[config.mk]
export PLATFORM = asap7
export DESIGN_NAME = seg7_scan_driver
export DESIGN_NICKNAME = d
export VERILOG_FILES = /design/src/rtl/seg7_scan_driver.sv
export SDC_FILE = /design/constraint.sdc
export NUM_CORES = 1
export LEC_CHECK = 0
export BUFFER_PORTS_ARGS = -buffer_cell BUFx3_ASAP7_75t_R
export CORE_MARGIN = 1
export CORE_UTILIZATION = 50
export CORNER = WC
export DETAILED_ROUTE_END_ITERATION = 10
export PLACE_DENSITY = 0.78
export SLEW_MARGIN = 10
export SYNTH_ARGS = -nofsm -noshare
export SYNTH_HDL_FRONTEND = slang
export SYNTH_SLANG_ARGS = --single-unit
[constraint.sdc]
# times in ps, capacitances in fF
create_clock -name clk -period 490 [get_ports clk]
set_input_delay 49 -clock clk [delete_from_list [all_inputs] [get_ports clk]]
set_output_delay 49 -clock clk [all_outputs]
set_load 2 [all_outputs]
[src/rtl/seg7_scan_driver.sv]
`default_nettype none
// =============================================================================
// Module      : seg7_scan_driver
// Description : Rebuilds a 4-digit BCD bank from a time-multiplexed digit
//               stream and scans it onto a common-anode 4-digit 7-seg display,
//               with react dashes and saturation blink.
//               Optional macro SEG7_LZB_EN enables leading-zero blanking.
// Revision    : 1.0
// =============================================================================
module seg7_scan_driver #(
    parameter int unsigned REFRESH_DIV    = 50,
    parameter int unsigned BLINK_DIV      = 12500,
    parameter bit          SEG_ACTIVE_LOW = 1'b1,
    parameter bit          AN_ACTIVE_LOW  = 1'b1
) (
    input  logic       clk,
    input  logic       rst,
    input  logic [3:0] digit_in,
    input  logic [1:0] digit_sel,
    input  logic       react,
    output logic [6:0] seg,
    output logic       dp,
    output logic [3:0] an
);

    localparam int unsigned RCNT_W = (REFRESH_DIV > 1) ? $clog2(REFRESH_DIV) : 1;
    localparam int unsigned BCNT_W = (BLINK_DIV > 1) ? $clog2(BLINK_DIV) : 1;
    localparam logic [RCNT_W-1:0] REFRESH_LAST = RCNT_W'(REFRESH_DIV - 1);
    localparam logic [BCNT_W-1:0] BLINK_LAST   = BCNT_W'(BLINK_DIV - 1);
    localparam logic [6:0] SEG_POL = {7{SEG_ACTIVE_LOW}};
    localparam logic [3:0] AN_POL  = {4{AN_ACTIVE_LOW}};
    localparam logic [6:0] SEG_G   = 7'b100_0000;

    logic [3:0]        bank [4];
    logic [RCNT_W-1:0] refresh_cnt;
    logic [1:0]        scan_idx;
    logic [BCNT_W-1:0] blink_cnt;
    logic              blink_phase;

    logic              refresh_wrap;
    logic              blink_run;
    logic              lzb_blank;
    logic [6:0]        lit_seg;
    logic              lit_dp;
    logic [3:0]        lit_an;
    logic              shown;

    assign refresh_wrap = (refresh_cnt == REFRESH_LAST);
    assign blink_run    = (bank[3] == 4'd9) && !react;

    // digit_in lags its select by one cycle, so it belongs to slot sel-1
    always_ff @(posedge clk) begin
        if (rst) begin
            for (int k = 0; k < 4; k++) begin
                bank[k] <= 4'd0;
            end
        end else begin
            bank[digit_sel - 2'd1] <= digit_in;
        end
    end

    always_ff @(posedge clk) begin
        if (rst) begin
            refresh_cnt <= '0;
            scan_idx    <= 2'd0;
        end else if (refresh_wrap) begin
            refresh_cnt <= '0;
            scan_idx    <= scan_idx + 2'd1;
        end else begin
            refresh_cnt <= refresh_cnt + 1'b1;
        end
    end

    always_ff @(posedge clk) begin
        if (rst || !blink_run) begin
            blink_cnt   <= '0;
            blink_phase <= 1'b0;
        end else if (blink_cnt == BLINK_LAST) begin
            blink_cnt   <= '0;
            blink_phase <= ~blink_phase;
        end else begin
            blink_cnt   <= blink_cnt + 1'b1;
        end
    end

`ifdef SEG7_LZB_EN
    logic [3:0] zero_lead;

    always_comb begin
        zero_lead    = 4'b0000;
        zero_lead[3] = (bank[3] == 4'd0);
        zero_lead[2] = zero_lead[3] && (bank[2] == 4'd0);
        zero_lead[1] = zero_lead[2] && (bank[1] == 4'd0);
    end

    assign lzb_blank = !react && zero_lead[scan_idx];
`else
    assign lzb_blank = 1'b0;
`endif

    function automatic logic [6:0] bcd_to_seg(input logic [3:0] v);
        case (v)
            4'd0:    bcd_to_seg = 7'h3F;
            4'd1:    bcd_to_seg = 7'h06;
            4'd2:    bcd_to_seg = 7'h5B;
            4'd3:    bcd_to_seg = 7'h4F;
            4'd4:    bcd_to_seg = 7'h66;
            4'd5:    bcd_to_seg = 7'h6D;
            4'd6:    bcd_to_seg = 7'h7D;
            4'd7:    bcd_to_seg = 7'h07;
            4'd8:    bcd_to_seg = 7'h7F;
            4'd9:    bcd_to_seg = 7'h6F;
            default: bcd_to_seg = 7'h00;
        endcase
    endfunction

    // Logical (active-high) view; polarity is applied only at the output flops
    always_comb begin
        lit_seg = react ? SEG_G : bcd_to_seg(bank[scan_idx]);
        shown   = react || !blink_phase;
        if (lzb_blank) begin
            lit_seg = 7'h00;
            shown   = 1'b0;
        end
        lit_dp = !react && (scan_idx == 2'd3) && shown;
        lit_an = shown ? (4'b0001 << scan_idx) : 4'b0000;
    end

    always_ff @(posedge clk) begin
        if (rst) begin
            seg <= SEG_POL;
            dp  <= SEG_ACTIVE_LOW;
            an  <= AN_POL;
        end else begin
            seg <= lit_seg ^ SEG_POL;
            dp  <= lit_dp ^ SEG_ACTIVE_LOW;
            an  <= lit_an ^ AN_POL;
        end
    end

endmodule
`default_nettype wire

[asap7_excerpts/config.mk]
# Excerpt of asap7/config.mk
# The design's config.mk overrides what is set with ?=.
export DONT_USE_CELLS          = *x1p*_ASAP7* *xp*_ASAP7*
export DONT_USE_CELLS          += SDF* ICG*
export IO_PLACER_H             ?= M4
export IO_PLACER_V             ?= M5
export MIN_ROUTING_LAYER       ?= M2
export MIN_CLK_ROUTING_LAYER   ?= M4
export MAX_ROUTING_LAYER       ?= M7
[asap7_excerpts/tech.lef]
# Excerpt of asap7/lef/asap7_tech_1x_201209.lef
LAYER M2
  TYPE ROUTING ;
  DIRECTION HORIZONTAL ;
  WIDTH 0.018 ;
  PITCH 0.045 0.036 ;
END M2
LAYER M3
  TYPE ROUTING ;
  DIRECTION VERTICAL ;
  PITCH 0.036 ;
  WIDTH 0.018 ;
END M3
LAYER M4
  TYPE ROUTING ;
  DIRECTION HORIZONTAL ;
  PITCH 0.048 ;
  WIDTH 0.024 ;
END M4
LAYER M5
  TYPE ROUTING ;
  DIRECTION VERTICAL ;
  PITCH 0.048 ;
  WIDTH 0.024 ;
END M5
LAYER M6
  TYPE ROUTING ;
  DIRECTION HORIZONTAL ;
  PITCH 0.064 ;
  WIDTH 0.032 ;
END M6
LAYER M7
  TYPE ROUTING ;
  DIRECTION VERTICAL ;
  PITCH 0.064 ;
  WIDTH 0.032 ;
  TYPE ROUTING ;
  DIRECTION VERTICAL ;
END M7
# Excerpt of asap7/lef/asap7sc7p5t_28_R_1x_220121a.lef
SITE asap7sc7p5t
  CLASS CORE ;
  SIZE 0.054 BY 0.270 ;
END asap7sc7p5t
[asap7_excerpts/setRC.tcl]
# Excerpt of asap7/setRC.tcl
# kohm/um and fF/um, for estimates until the routed wires are extracted.
set_layer_rc -layer M2 -resistance 4.62311E-02 -capacitance 1.84542E-01
set_layer_rc -layer M3 -resistance 3.63251E-02 -capacitance 1.53955E-01
set_layer_rc -layer M4 -resistance 2.03083E-02 -capacitance 1.89434E-01
set_layer_rc -layer M5 -resistance 1.93005E-02 -capacitance 1.71593E-01
set_layer_rc -layer M6 -resistance 1.18619E-02 -capacitance 1.76146E-01
set_layer_rc -layer M7 -resistance 1.25311E-02 -capacitance 1.47030E-01
set_wire_rc -signal -resistance 3.23151E-02 -capacitance 1.73323E-01
set_wire_rc -clock -resistance 5.13971E-02 -capacitance 1.44549E-01
[asap7_excerpts/cells.lib]
/* Excerpt of the cell library that the flow read, with its values unchanged. Cells: for some kinds
   of gate, the type with the most instances after synthesis of the first run. It also covers part
   of the worst setup path after synthesis of the first run. Some of that path's arcs have their
   delay table, with only the index points near the path's slews and loads. Where several tables fit
   an arc's edges, the slowest sets its delay; tables that set no delay on this path are left out.
   The other tables are samples, cut to their first index points. All files have the units and
   conditions of the first. Everything else is left out. */
/* asap7/lib/NLDM/asap7sc7p5t_INVBUF_RVT_SS_nldm_220122.lib.gz */
library (asap7sc7p5t_INVBUF_RVT_SS_nldm_211120) {
  delay_model : table_lookup;
  capacitive_load_unit (1,ff);
  leakage_power_unit : "1pW";
  time_unit : "1ps";
  voltage_unit : "1V";
  nom_temperature : 100;
  nom_voltage : 0.63;
  operating_conditions (PVT_0P63V_100C) {
    process : 1;
    temperature : 100;
    voltage : 0.63;
  }
  cell (BUFx2_ASAP7_75t_R) {
    area : 0.0729;
    leakage_power () {
      value : 1885.9;
    }
    pin (Y) {
      direction : output;
      function : "A";
      max_capacitance : 92.16;
    }
    pin (A) {
      direction : input;
      capacitance : 0.5065;
    }
  }
}
/* asap7/lib/NLDM/asap7sc7p5t_SEQ_RVT_SS_nldm_220123.lib */
library (asap7sc7p5t_SEQ_RVT_SS_nldm_220123) {
  lu_table_template (delay_template_7x7) {
    variable_1 : input_net_transition;
    variable_2 : total_output_net_capacitance;
  }
  power_lut_template (passive_power_template_7x1) {
    variable_1 : input_transition_time;
  }
  cell (DFFHQNx1_ASAP7_75t_R) {
    area : 0.2916;
    leakage_power () {
      value : 3148.24;
    }
    pin (QN) {
      direction : output;
      function : "IQN";
      max_capacitance : 46.08;
      timing () {
        related_pin : "CLK";
        timing_sense : non_unate;
        timing_type : rising_edge;
        cell_fall (delay_template_7x7) {
          index_1 ("5, 10");
          index_2 ("2.88, 5.76");
          values ( \
            "90.3294, 109.369", \
            "92.1511, 111.196" \
          );
        }
      }
    }
    pin (CLK) {
      direction : input;
      capacitance : 0.446638;
      internal_power () {
        when : "(!D * !QN)";
        fall_power (passive_power_template_7x1) {
          index_1 ("5, 10, 20");
          values ( \
            "0.451302, 0.449199, 0.445102" \
          );
        }
      }
    }
    pin (D) {
      direction : input;
      capacitance : 0.524726;
    }
    ff (IQN,IQNN) {
      clocked_on : "CLK";
      next_state : "!D";
    }
  }
}
/* asap7/lib/NLDM/asap7sc7p5t_SIMPLE_RVT_SS_nldm_211120.lib.gz */
library (asap7sc7p5t_SIMPLE_RVT_SS_nldm_211120) {
  lu_table_template (delay_template_7x7_x1) {
    variable_1 : input_net_transition;
    variable_2 : total_output_net_capacitance;
  }
  cell (AND2x4_ASAP7_75t_R) {
    area : 0.1458;
    pin (Y) {
      direction : output;
      function : "(A * B)";
      max_capacitance : 184.32;
      timing () {
        related_pin : "B";
        timing_sense : positive_unate;
        timing_type : combinational;
        cell_rise (delay_template_7x7_x1) {
          index_1 ("10, 20, 40, 80");
          index_2 ("2.88, 5.76");
          values ( \
            "28.371, 33.9928", \
            "31.7077, 37.3114", \
            "37.8685, 43.4613", \
            "46.6679, 52.425" \
          );
        }
      }
    }
    pin (A) {
      direction : input;
      capacitance : 0.952813;
    }
    pin (B) {
      direction : input;
      capacitance : 0.914873;
    }
  }
  cell (NAND2x1_ASAP7_75t_R) {
    area : 0.08748;
    leakage_power () {
      value : 1019.9;
    }
    pin (Y) {
      direction : output;
      function : "(!A) + (!B)";
      max_capacitance : 46.08;
    }
    pin (A) {
      direction : input;
      capacitance : 0.924899;
    }
    pin (B) {
      direction : input;
      capacitance : 0.924444;
    }
  }
  cell (OR3x1_ASAP7_75t_R) {
    area : 0.08748;
    pin (Y) {
      direction : output;
      function : "(A) + (B) + (C)";
      max_capacitance : 46.08;
      timing () {
        related_pin : "A";
        timing_sense : positive_unate;
        timing_type : combinational;
        cell_fall (delay_template_7x7_x1) {
          index_1 ("40, 80");
          index_2 ("0.72, 1.44, 2.88, 5.76");
          values ( \
            "48.7704, 54.2611, 63.2867, 78.7947", \
            "58.1873, 64.1409, 73.3708, 89.0467" \
          );
        }
      }
      timing () {
        related_pin : "C";
        timing_sense : positive_unate;
        timing_type : combinational;
        cell_fall (delay_template_7x7_x1) {
          index_1 ("10, 20, 40");
          index_2 ("1.44, 2.88");
          values ( \
            "49.8127, 58.8612", \
            "51.8108, 60.8392", \
            "55.4759, 64.4735" \
          );
        }
      }
    }
    pin (A) {
      direction : input;
      capacitance : 0.549179;
    }
    pin (B) {
      direction : input;
      capacitance : 0.510903;
    }
    pin (C) {
      direction : input;
      capacitance : 0.511424;
    }
  }
  cell (XNOR2x1_ASAP7_75t_R) {
    area : 0.17496;
    pin (Y) {
      direction : output;
      function : "(A * B) + (!A * !B)";
      max_capacitance : 46.08;
      timing () {
        related_pin : "B";
        timing_sense : negative_unate;
        timing_type : combinational;
        when : "!A";
        cell_rise (delay_template_7x7_x1) {
          index_1 ("20, 40, 80");
          index_2 ("0.72, 1.44");
          values ( \
            "18.6137, 23.3377", \
            "22.6811, 28.1263", \
            "28.1517, 34.8393" \
          );
        }
      }
    }
    pin (A) {
      direction : input;
      capacitance : 1.3931;
    }
    pin (B) {
      direction : input;
      capacitance : 1.40192;
    }
  }
}
======== After elaboration in Yosys (flattened, before gate mapping) ========
Memories as Yosys holds them, arrays and structs flattened. A register that Yosys moved wholly into a read port is not among the register bits.
Index checks and enable logic that the tools add are counted.
storage, ports and cells
  flip-flop bits (word level) ............. 35
  bits in latches ......................... 0
  bits in writable memories ............... 16
  bits in read-only memories .............. 112
  input port bits ......................... 9
  output and inout port bits .............. 12
  word-level logic and storage cells ...... 43
  memories ................................ 2
memory list
  name              words  bits a word  read ports  clocked after memory_dff  write ports  line  RTL
  (name not given)  16     7            1           0                         0            102   case (v)
  bank              4      4            2           1                         4            34    logic [3:0] bank [4];
operators by class
  add/sub/neg operators ................... 4
  multipliers ............................. 0
  div/mod/pow operators ................... 0
  $lt $le $gt $ge ......................... 0
  equal/unequal tests ..................... 4
  shifts and indexed selects .............. 1
  mux-type cells .......................... 10
  bitwise logic cells ..................... 4
  reductions and logical operators ........ 11
operator list
  operator                                           count
  adder 14 x 1 -> 14 bit (second input constant)     1
  equality test 14 bit (second input constant)       1
  2-to-1 mux 4 bit                                   2
  2-to-1 mux 7 bit                                   1
  NOT 7 bit                                          1
  adder 6 x 1 -> 6 bit (second input constant)       1
  equality test 6 bit (second input constant)        1
  2-to-1 mux 2 bit                                   3
  equality test 4 bit (second input constant)        1
  2-to-1 mux 1 bit                                   4
  NOT 4 bit                                          1
  OR reduction 2 bit                                 2
  OR reduction 4 bit                                 1
  left shift 1 x 2 -> 4 bit (first input constant)   1
  logical AND 1 bit                                  3
  logical NOT 1 bit                                  3
  adder 2 x 1 -> 2 bit (second input constant)       1
  equality test 2 bit (second input constant)        1
  logical OR 1 bit                                   2
  NOT 1 bit                                          2
  subtractor 2 x 1 -> 2 bit (second input constant)  1

======== Logic depth before layout (Yosys ltp) ========
Gate-level depths: netlist of the first run.
An unclocked memory read counts as a cell.
  depth in word-level cells ............... 6
  depth in mapped cells ................... 7

======== Worst setup path before layout of the first run ========
OpenSTA, ideal clock, no wires.
  path type ............................... register to register
  start ................................... reg blink_cnt[0]
  end ..................................... reg blink_cnt[13]
  library setup time ...................... 27.5 ps
  arrival time ............................ 358.4 ps
  data required time ...................... 462.5 ps
  setup slack ............................. 104.1 ps
  stages on the path, launching flop included .. 6
  path through ............................ DFFHQNx1 OR4x1 OR3x1 OR3x1 XNOR2x1 AND2x4
between the ends
  word-level cells in the longest chain between the ends .. 2
  elaborated cells on any way between the ends .. 3
  classes of those cells .................. add/sub: 1; eq/ne: 1; reduce/logical: 1
RTL lines
  item                                                            line  RTL
  from (decl)                                                     37    logic [BCNT_W-1:0] blink_cnt;
  from (signal assigned)                                          82    blink_cnt <= blink_cnt + 1'b1;
  branches (longest 2 deep; another with adder 14 x 1 -> 14 bit)  --
Several ways; the timed one is not identified.
A chain may end at the register's enable or synchronous reset.

======== Use of the excerpt's cells after synthesis of the first run ========
instances and area
  library cell                   count  total area (µm²)
  DFFHQNx1                       53     15.455
  NAND2x1                        34     2.974
  BUFx2                          20     1.458
  OR3x1                          12     1.050
  XNOR2x1                        1      0.175
  AND2x4                         1      0.146
  types not in the excerpt (28)  149    16.607
  all cells                      270    37.864

======== Cell delays on the worst setup path before layout of the first run ========
OpenSTA, ideal clock, no wires.
start of the path
  path type ............................... register to register
  clock arrival at the launching flip-flop .. 0.0 ps
arc by arc
  library cell  pins       edges         slew at the input (ps)  load (fF)  cell delay (ps)  output arrival (ps)
  DFFHQNx1      CLK -> QN  rise -> fall  0.0                     4.40       98.5             98.5
  OR4x1         A -> Y     fall -> fall  69.0                    3.45       84.4             182.9
  OR3x1         A -> Y     fall -> fall  50.2                    2.78       65.2             248.2
  OR3x1         C -> Y     fall -> fall  39.3                    1.90       58.2             306.4
  XNOR2x1       B -> Y     fall -> rise  31.2                    0.91       22.3             328.7
  AND2x4        B -> Y     rise -> rise  28.3                    0.52       29.7             358.4
at the end point
  arrival time ............................ 358.4 ps
  data required time ...................... 462.5 ps
  setup slack ............................. 104.1 ps

==> qor.csv, run 1 <==
stage;metric;value;unit
yosys;synth warn;1;
yosys;synthesized area;37.9;sq um
critical_path;Crit path max-delay family;flip-flops;
timing;final number of setup-violating endpoints;0;
floorplanning;cell row count;31;
timing;relative slew slack;46.9;%
yosys;Synth cell types;34;
timing;RSZ-0062 raised after global routing;no;
final_layout;Area growth syn-to-layout;7.20;%
yosys;syn_nets;279;
global_route;GRT Resource Usage Total;5.64;%
clock_network;Post-CTS Setup Bufs;0;
drt;initial DRC count;69;
yosys;syn_area_per_cell;0.140;sq um
floorplanning;Die Area;115;sq um
clock_network;H-Tree Depth;2;
clock_network;# clock sinks;53;
power;pwr dens;4240;nW/um^2
placement;IO Port Bufs;20;
clock_network;PostCTS Resize Cnt;0;
clock_network;CTS Buf Count;5;
global_route;first-pass GRT wire length;842;um
yosys;Gate Count Post-Synth;270;
timing;Slew Viols, Final;0;
clock_network;clock-pin slew on the worst setup and hold paths;74;ps
global_route;number of global-route vias before repair;1965;
clock_network;CTS tree;done;
floorplanning;core box area;72.3;sq um
placement;placed inst area;39.5;sq um
worst_hold_path;Hold WC Path Type;input port to register;
clock_network;worst skew pair latency;86;ps
final_layout;# nets final;293;
yosys;most common cell in the netlist;DFFHQNx1;
critical_path;Critical Path Slowest Stage Cell;DFFHQNx1;
yosys;asr flop ratio synth;0;%
placement;Post-DP HPWL;376;um
placement;routability congestion estimate;0.564;
timing;skew final;11.4;ps
critical_path;CP max FO;9;
floorplanning;IO Count;21;
critical_path;worst path cell trace;AND2x2 > AOI211x1 > OR4x2 > OA22x2 > AOI22x1 > BUFx2;
yosys;prevailing post-synth register cell;DFFHQNx1;
critical_path;Worst EP arrival;531;ps
job;Max-Cap Viols;0;
yosys;top cell type's share of synthesized area;40.8;%
final_layout;diode count;0;
yosys;Synth area leaders;DFFHQNx1 (41%), NAND2x1 (7.9%), AO211x2 (5.5%);
power;Leak;473;nW
final_layout;layout cell share with drive strength beyond 1;36.6;%
critical_path;Critical Path Source Type;register;
drt;DR pass1 iterations;4;
timing;final-report hold violation count;0;
global_route;largest net degree at the start of global routing;21;
drt;final WL;496;um
drt;DRC viols;0;
final_layout;design area;40.6;sq um
yosys;Post-synth top cells;DFFHQNx1 (53), NAND2x1 (34), BUFx2 (20), INVx1 (19), AND2x2 (18);
timing;setup tns final;0;ps
timing;Worst-Margin Slew;170;ps
drt;vias per cell;6.39;
floorplanning;Starting Density;52.4;%
run_status;outcome;finished, final reports clean;
critical_path;element type at the critical path end;register;
timing;final clock period utilization by the worst path;95.4;%
timing;fin crit period;467;ps
critical_path;Required @ worst endpoint;554;ps
drt;DRT antenna net count;0;
timing;Max Fclk;2.14;GHz
drt;total number of vias;2212;
clock_network;Longest Clk Path Bufs;2;
drt;WL/cell;1.43;um
yosys;largest area contributor in the netlist;DFFHQNx1;
clock_network;cts hold-fix bufs;7;
clock_network;Root Buffer;BUFx2;
critical_path;CP Class;register to register;
floorplanning;Die W;10.7;um
critical_path;CP peak stage delay;162;ps
yosys;number of synthesized register bits;53;
floorplanning;die height;10.7;um
power;peak supply drop;1.56;mV
timing;WHS;20.7;ps
yosys;sequential cell area fraction in the yosys report;40.8;%
global_route;gr ovfl total;0;
critical_path;CP bufs+invs;1;
-- tightest hold or removal path: cells and delay by family --
kind	cells	cell delay, ps
AND/OR/NAND/NOR	1	35
buffers and inverters	2	53
-- layout by cell type (no fill, tap or decap) --
cell	netlist	final
AOI211x1	8	8
NAND2x1	34	34
AO221x1	2	2
OA22x2	1	1
OR2x2	7	7
XOR2x2	4	4
XNOR2x1	1	1
BUFx2	20	16
AND5x1	1	1
DFFHQNx1	53	53
AND2x2	18	18
XNOR2x2	3	3
AOI21x1	2	2
OA21x2	2	2
INVx6	0	1
AO21x2	1	1
AO21x1	6	6
AND3x1	14	14
OR3x1	12	12
AND4x1	4	4
INVx3	1	2
OAI21x1	9	9
OR4x1	4	4
INVx1	19	19
AND2x4	1	1
INVx11	1	1
OA211x2	17	17
AO211x2	9	9
AO22x1	2	2
OR4x2	1	1
AOI22x1	2	2
NOR2x1	7	7
BUFx3	1	20
-- final timing paths --
check	start	endpoint	slack, ps	cells after the start
min reg2reg	scan_idx[0]	an[0]	91	1
max	register	seg[6]	23	6
min	react	dp	21	3
max reg2reg	register	seg[6]	23	6
-- registers in the layout, indices dropped and copies added, names as in the netlist, named ones only --
signal / cells
blink_cnt: 14
scan_idx: 2
an: 4
seg: 7
blink_phase: 1
bank: 16
refresh_cnt: 6
dp: 1
-- through the flow --
step / utilization, % / std cells / setup slack, ps / total power [mW]
final: 56.1 / 346 / 22.8 / 0.172
after global routing: 56.1 / 346 / 9.12 / 0.177
after CTS: 56.0 / 345 / 24.2 / 0.173
after detailed placement: 54.6 / 331 / 67.9 / 0.134
after global placement: 54.6 / 331 / 71.1 / 0.134
after floorplan: - / 270 / 104 / 0.131
-- metal layers --
layer,up-vias,track usage (%),routed length [um]
M5,0,1.95,10
M3,67,10.3,226
M1,941,-,-
M2,1194,13.3,225
M6,0,0,0
M7,-,0,0
M4,10,1.98,34
-- final cells by class --
class | count | area, sq um
fill | 342 | 31.7
multi-input combinational | 172 | 19.1
sequential | 53 | 15.5
timing repair buffer | 31 | 2.55
tap | 62 | 1.81
inverter | 21 | 1.09
clock buffer | 5 | 0.365
clock inverter | 2 | 0.190
-- logic make-up after synthesis --
kind of cell	Yosys count	share of synthesized area [%]
simple gates	103	24.4
compound gates	61	22.7
flops	53	40.8
buf+inv	45	8.66
xor+xnor	8	3.43
-- power breakdown --
| part | internal, mW | switching [mW] |
|---|---|---|
| Sequential | 0.104 | 0.00305 |
| Clock | 0.0104 | 0.0308 |
| Combinational | 0.0125 | 0.0104 |
| Total | 0.127 | 0.0443 |
Note: power is estimated with default switching activity, not from simulation.
==> inputs of run 2 (changes only) <==
- CELL_PAD_IN_SITES_DETAIL_PLACEMENT: unset -> 0
- CELL_PAD_IN_SITES_GLOBAL_PLACEMENT: unset -> 2
- CORE_UTILIZATION: 50 -> 41
- CTS_CLUSTER_SIZE: unset -> 20
- PLACE_DENSITY: 0.78 -> 0.89
==> run 2 against run 1 <==
  * Critical endpoint unchanged
  * Total power is 1.2% higher
  * Cell area is 0.72% higher
  * Global-route usage is 0.85 points lower
  * Largest cell class unchanged
  * Core utilization is 11 points lower
==> qor.csv, run 2 (synthesis gave the netlist of run 1 again) <==
stage;metric;value;unit;change
run_status;outcome;finished, final reports clean;;
final_layout;Area growth syn-to-layout;7.97;%;
placement;Post-DP HPWL;377;um;+0.21%
clock_network;clock-pin slew on the worst setup and hold paths;72;ps;-2 ps
drt;DR pass1 iterations;3;;-1
final_layout;Biggest register;bank;;
placement;routability congestion estimate;0.526;;-6.6%
clock_network;CTS tree;done;;
drt;initial DRC count;29;;-58%
critical_path;CP bufs+invs;1;;unchanged
clock_network;Longest Clk Path Bufs;2;;unchanged
timing;Slew Viols, Final;0;;unchanged
drt;DRT antenna net count;0;;unchanged
final_layout;most frequent cells in the layout;DFFHQNx1 (53), NAND2x1 (34), BUFx3 (20);;
global_route;M2 Use GR;11.3;%;-2.0 points
timing;final clock period utilization by the worst path;93.6;%;-1.8 points
critical_path;Critical Path Source Type;register;;
drt;DRC viols;0;;unchanged
timing;relative slew slack;45.6;%;-1.3 points
global_route;largest net degree at the start of global routing;18;;-14%
job;Max-Cap Viols;0;;unchanged
drt;final WL;505;um;+1.8%
final_layout;commonest non-fill, non-tap cell in the layout;DFFHQNx1;;
global_route;grt M3 use;9.07;%;-1.3 points
clock_network;# clock sinks;53;;unchanged
final_layout;final core utilization;45.3;%;-11 points
critical_path;Worst EP arrival;534;ps;+3 ps
final_layout;Final Non-Filler Cells;355;;+2.6%
critical_path;CP Class;register to register;;
placement;IO Port Bufs;20;;unchanged
final_layout;flip-flop count of the largest register after layout;16;;unchanged
floorplanning;Die W;11.6;um;+8.5%
final_layout;Register Area;15.5;sq um;unchanged
power;Leak;473;nW;+0.12%
placement;placed inst area;39.7;sq um;+0.59%
clock_network;H-Tree Depth;2;;unchanged
timing;Max Fclk;2.18;GHz;+1.9%
timing;Worst-Margin Slew;174;ps;+4.12 ps
drt;total number of vias;2166;;-2.1%
clock_network;CTS Buf Count;5;;unchanged
clock_network;Post-CTS Setup Bufs;0;;unchanged
final_layout;Multi-input gate area;19.1;sq um;unchanged
timing;final number of setup-violating endpoints;0;;unchanged
timing;WHS;15.7;ps;-4.97 ps
power;peak supply drop;1.19;mV;-24%
final_layout;diode count;0;;unchanged
final_layout;design area;40.9;sq um;+0.72%
timing;skew final;11.6;ps;+0.268 ps
drt;WL/cell;1.42;um;-0.77%
worst_hold_path;Hold WC Path Type;input port to register;;
clock_network;Root Buffer;BUFx2;;
critical_path;element type at the critical path end;register;;
critical_path;Crit path max-delay family;flip-flops;;
timing;fin crit period;458;ps;-8.81 ps
floorplanning;die height;11.6;um;+8.5%
floorplanning;core box area;90.3;sq um;+25%
timing;setup tns final;0;ps;unchanged
critical_path;Required @ worst endpoint;566;ps;+12 ps
global_route;number of global-route vias before repair;1982;;+0.87%
global_route;M4 Track Usage GR;1.60;%;-0.39 points
final_layout;filler cell count;445;;+30%
final_layout;# nets final;293;;unchanged
floorplanning;Die Area;135;sq um;+18%
global_route;first-pass GRT wire length;867;um;+3.0%
floorplanning;Starting Density;41.9;%;-10 points
timing;RSZ-0062 raised after global routing;no;;
power;pwr dens;4260;nW/um^2;+0.49%
timing;final-report hold violation count;0;;unchanged
global_route;GRT Resource Usage Total;4.80;%;-0.85 points
critical_path;CP max FO;9;;unchanged
global_route;layer with the highest usage;M2;;
final_layout;layout cell share with drive strength beyond 1;36.8;%;+0.22 points
final_layout;largest registers;bank: 16 flops, blink_cnt: 14 flops, seg: 7 flops;;
critical_path;CP peak stage delay;164;ps;about the same
drt;vias per cell;6.10;;-4.6%
critical_path;Critical Path Slowest Stage Cell;DFFHQNx1;;
floorplanning;IO Count;21;;unchanged
critical_path;worst path cell trace;AND2x2 > AOI211x1 > OR4x2 > OA22x2 > AOI22x1 > BUFx2;;
floorplanning;cell row count;35;;+13%
placement;dpl cells;339;;+2.4%
clock_network;worst skew pair latency;88;ps;+2 ps
global_route;gr ovfl total;0;;unchanged
-- run 2: cell count changes in the layout (fill, tap and decap cells not counted), sizes merged --
cell / before / now
BUF: 36 / 37
-- run 2: path summary, 6_finish.rpt --
path | cells past startpoint | end | slack (ps) | startpoint
worst max register to register | 6 | seg[6] | 32 | register
worst min-delay path | 3 | dp | 16 | react
worst max-delay path | 6 | seg[6] | 32 | register
worst min register to register | 1 | an[0] | 87 | scan_idx[0]
-- run 2: power breakdown --
group	switching [mW]	leakage (nW)	total [mW]	internal (mW)
logic	0.0103	318	0.0231	0.0125
registers	0.00297	147	0.108	0.104
clock network	0.0317	8.49	0.0434	0.0118
-- run 2: tightest hold or removal path, stage by stage --
cell and delay [ps]:
BUFx2 23, BUFx3 29, OR2x2 35
-- run 2: cell type report --
class	count	area share, %
Multi-Input combinational cell	172	46.8
Clock buffer	6	1.07
Sequential cell	53	37.8
Timing Repair Buffer	31	6.24
Inverter	21	2.67
Tap cell	70	4.99
Clock inverter	2	0.428
-- run 2: through the flow --
step	total power, mW	setup slack, ps
6_report	0.174	31.6
5_1_grt	0.180	14.1
4_1_cts	0.175	31.1
3_5_place_dp	0.134	64.5
3_3_place_gp	0.134	70.2
2_1_floorplan	0.131	104
-- run 2: repair_timing --
item	CTS	global route
hold buffers	8	0
endpoints found under the setup margin	0	0
resized for setup	0	0
endpoints found under the hold margin	20	0
-- run 2: metal layers --
metal | share of wire (%) | up-vias | wire length (um)
M4 | 5.5 | 8 | 28
M5 | 2.2 | 0 | 11
M3 | 46 | 55 | 230
M2 | 47 | 1160 | 235
M6 | 0 | 0 | 0
M7 | 0 | - | 0
M1 | - | 943 | -
==> inputs of run 3 (changes only) <==
- ABC_AREA: unset -> 1
- CORE_UTILIZATION: 41 -> 40
==> run 3 against run 2 <==
  * Sequential power barely moved
  * First-iteration DRC count is 10% higher
  * Maximum frequency is 11% higher
  * Largest power group unchanged
  * Critical path depth is 2 higher
==> qor.csv, run 3 <==
stage;metric;value;unit;change
floorplanning;die height;11.7;um;+1.1%
drt;DR pass1 iterations;2;;-1
critical_path;CP Class;register to register;;
timing;setup ws final;77.3;ps;+45.7 ps
clock_network;H-Tree Depth;2;;unchanged
yosys;most common cell in the netlist;INVx1;;
floorplanning;Die W;11.7;um;+1.1%
drt;initial DRC count;32;;+10%
timing;fin crit period;413;ps;-45.7 ps
timing;final number of setup-violating endpoints;0;;unchanged
yosys;top cell type's share of synthesized area;40.8;%;-0.047 points
run_status;outcome;finished, final reports clean;;
global_route;largest net degree at the start of global routing;18;;unchanged
clock_network;worst skew pair latency;89;ps;about the same
power;pwr dens;4500;nW/um^2;+5.7%
clock_network;CTS tree;done;;
timing;Worst-Margin Slew;123;ps;-51.5 ps
yosys;Synth cell types;27;;-21%
drt;DRT antenna net count;0;;unchanged
final_layout;largest registers;bank: 16 flops, blink_cnt: 14 flops, seg: 7 flops;;
yosys;Post-synth top cells;INVx1 (57), DFFHQNx1 (53), NOR2x1 (27), AND3x1 (18), OAI21x1 (18);;
floorplanning;IO Count;21;;unchanged
final_layout;layout cell share with drive strength beyond 1;22.4;%;-14 points
placement;dpl cells;377;;+11%
drt;DRT M2 WL;260;um;+11%
worst_hold_path;Hold WC Path Type;input port to register;;
drt;M4 routed WL;29;um;+3.6%
final_layout;flip-flop count of the largest register after layout;16;;unchanged
critical_path;CP max FO;9;;unchanged
timing;final clock period utilization by the worst path;84.2;%;-9.3 points
critical_path;Worst EP arrival;478;ps;-56 ps
placement;Post-DP HPWL;444;um;+18%
final_layout;# nets final;329;;+12%
floorplanning;core box area;91.3;sq um;+1.1%
critical_path;Critical Path Source Type;register;;
drt;final WL;557;um;+10%
clock_network;Root Buffer;BUFx2;;
floorplanning;Starting Density;41.5;%;-0.42 points
yosys;number of synthesized register bits;53;;unchanged
global_route;number of global-route vias before repair;2165;;+9.2%
timing;Slew Viols, Final;0;;unchanged
power;total power;0.192;mW;+10%
clock_network;CTS Buf Count;5;;unchanged
final_layout;commonest non-fill, non-tap cell in the layout;INVx1;;
yosys;asr flop ratio synth;0;%;unchanged
drt;total number of vias;2281;;+5.3%
clock_network;# clock sinks;53;;unchanged
timing;RSZ-0062 raised after global routing;no;;
drt;WL/cell;1.42;um;+0.14%
final_layout;Area growth syn-to-layout;12.3;%;
global_route;first-pass GRT wire length;937;um;+8.1%
timing;final-report hold violation count;0;;unchanged
final_layout;Final Non-Filler Cells;391;;+10%
drt;WL M3;252;um;+9.6%
placement;IO Port Bufs;20;;unchanged
yosys;synth warn;1;;unchanged
final_layout;final core utilization;46.6;%;+1.3 points
final_layout;most frequent cells in the layout;INVx1 (57), DFFHQNx1 (53), NOR2x1 (27);;
global_route;GRT Resource Usage Total;5.21;%;+0.41 points
final_layout;filler cell count;469;;+5.4%
yosys;sequential cell area fraction in the yosys report;40.8;%;-0.047 points
yosys;syn_nets;300;;+7.5%
placement;pre-CTS WS;95.8;ps;+31.2 ps
timing;relative slew slack;61.7;%;+16 points
drt;vias per cell;5.83;;-4.4%
floorplanning;Die Area;138;sq um;+2.2%
yosys;prevailing post-synth register cell;DFFHQNx1;;
critical_path;element type at the critical path end;register;;
floorplanning;cell row count;35;;unchanged
power;Leak;502;nW;+5.9%
global_route;gr ovfl total;0;;unchanged
final_layout;diode count;0;;unchanged
yosys;Gate Count Post-Synth;291;;+7.8%
clock_network;Longest Clk Path Bufs;2;;unchanged
yosys;syn_area_per_cell;0.130;sq um;-7.1%
yosys;synthesized area;37.9;sq um;+0.12%
power;peak supply drop;2.05;mV;+72%
timing;setup tns final;0;ps;unchanged
job;Max-Cap Viols;0;;unchanged
critical_path;Required @ worst endpoint;555;ps;-11 ps
placement;routability congestion estimate;0.532;;+1.1%
timing;skew final;12.0;ps;+0.359 ps
yosys;Synth area leaders;DFFHQNx1 (41%), INVx1 (6.6%), NOR2x1 (6.2%);;
yosys;largest area contributor in the netlist;DFFHQNx1;;
timing;Max Fclk;2.42;GHz;+11%
clock_network;clock-pin slew on the worst setup and hold paths;80;ps;+8 ps
final_layout;Biggest register;bank;;
drt;DRC viols;0;;unchanged
==> run 3: area by class of cell <==
type                    instances  area (sq um)  area share, %
flip-flops and latches         53          15.5           36.3
multi-input cells             173          18.8           44.2
clock buffers                   7          1.01           2.36
well taps                      70          2.04           4.80
inverters                      59          2.77           6.51
clock inverters                 1         0.117          0.274
repair buffers                 28          2.35           5.52
==> run 3: what timing repair did <==
item / in CTS / in global routing
endpoints found under the hold margin: 19 / 0
setup buffers: 0 / 0
gates resized for setup: 0 / 0
hold buffers: 6 / 0
==> run 3: worst paths after layout <==
check | startpoint | endpoint | slack, ps | cells after the start
setup / recovery | register | seg[4] | 77 | 8
hold reg to reg | refresh_cnt[4] | refresh_cnt[4] | 90 | 1
setup reg to reg | register | seg[4] | 77 | 8
hold / removal | digit_in[1] | bank[0][1] | 9 | 3
==> run 3: where the power goes <==
group          switching (mW)  internal, mW  total (mW)
Combinational          0.0102       0.00875      0.0193
Sequential            0.00249         0.104       0.107
Clock                  0.0331        0.0324      0.0655
Total                  0.0458         0.145       0.192
==> run 3: logic make-up after synthesis <==
logic type	share of synthesized area (%)
compound gates	19.8
xor+xnor	1.69
buf+inv	9.58
flops	40.8
simple gates	28.2
==> run 3: routing by layer <==
metal / part of all wire [%] / up-vias / GRT usage, %
M1: - / 995 / -
M2: 47 / 1218 / 12.3
M3: 45 / 56 / 9.81
M4: 5.2 / 12 / 1.94
M5: 2.7 / 0 / 1.37
M6: 0 / 0 / 0
M7: 0 / - / 0
==> run 3: critical path, stage by stage (launching register included) <==
cell and delay [ps]:
DFFHQNx1 89, BUFx2 71, INVx11 32, NOR2x2 27
NOR2x2 23, NOR2x2 36, NOR2x2 24, OA21x2 60
NAND2x2 22
==> run 3: metrics by stage <==
step / area, sq um / hold WS (ps)
floorplan: 37.9 / 43.2
global placement: 41.0 / 73.8
detailed placement: 41.0 / 74.4
CTS: 42.6 / 6.03
global route: 42.6 / 1.94
finish: 42.6 / 8.84
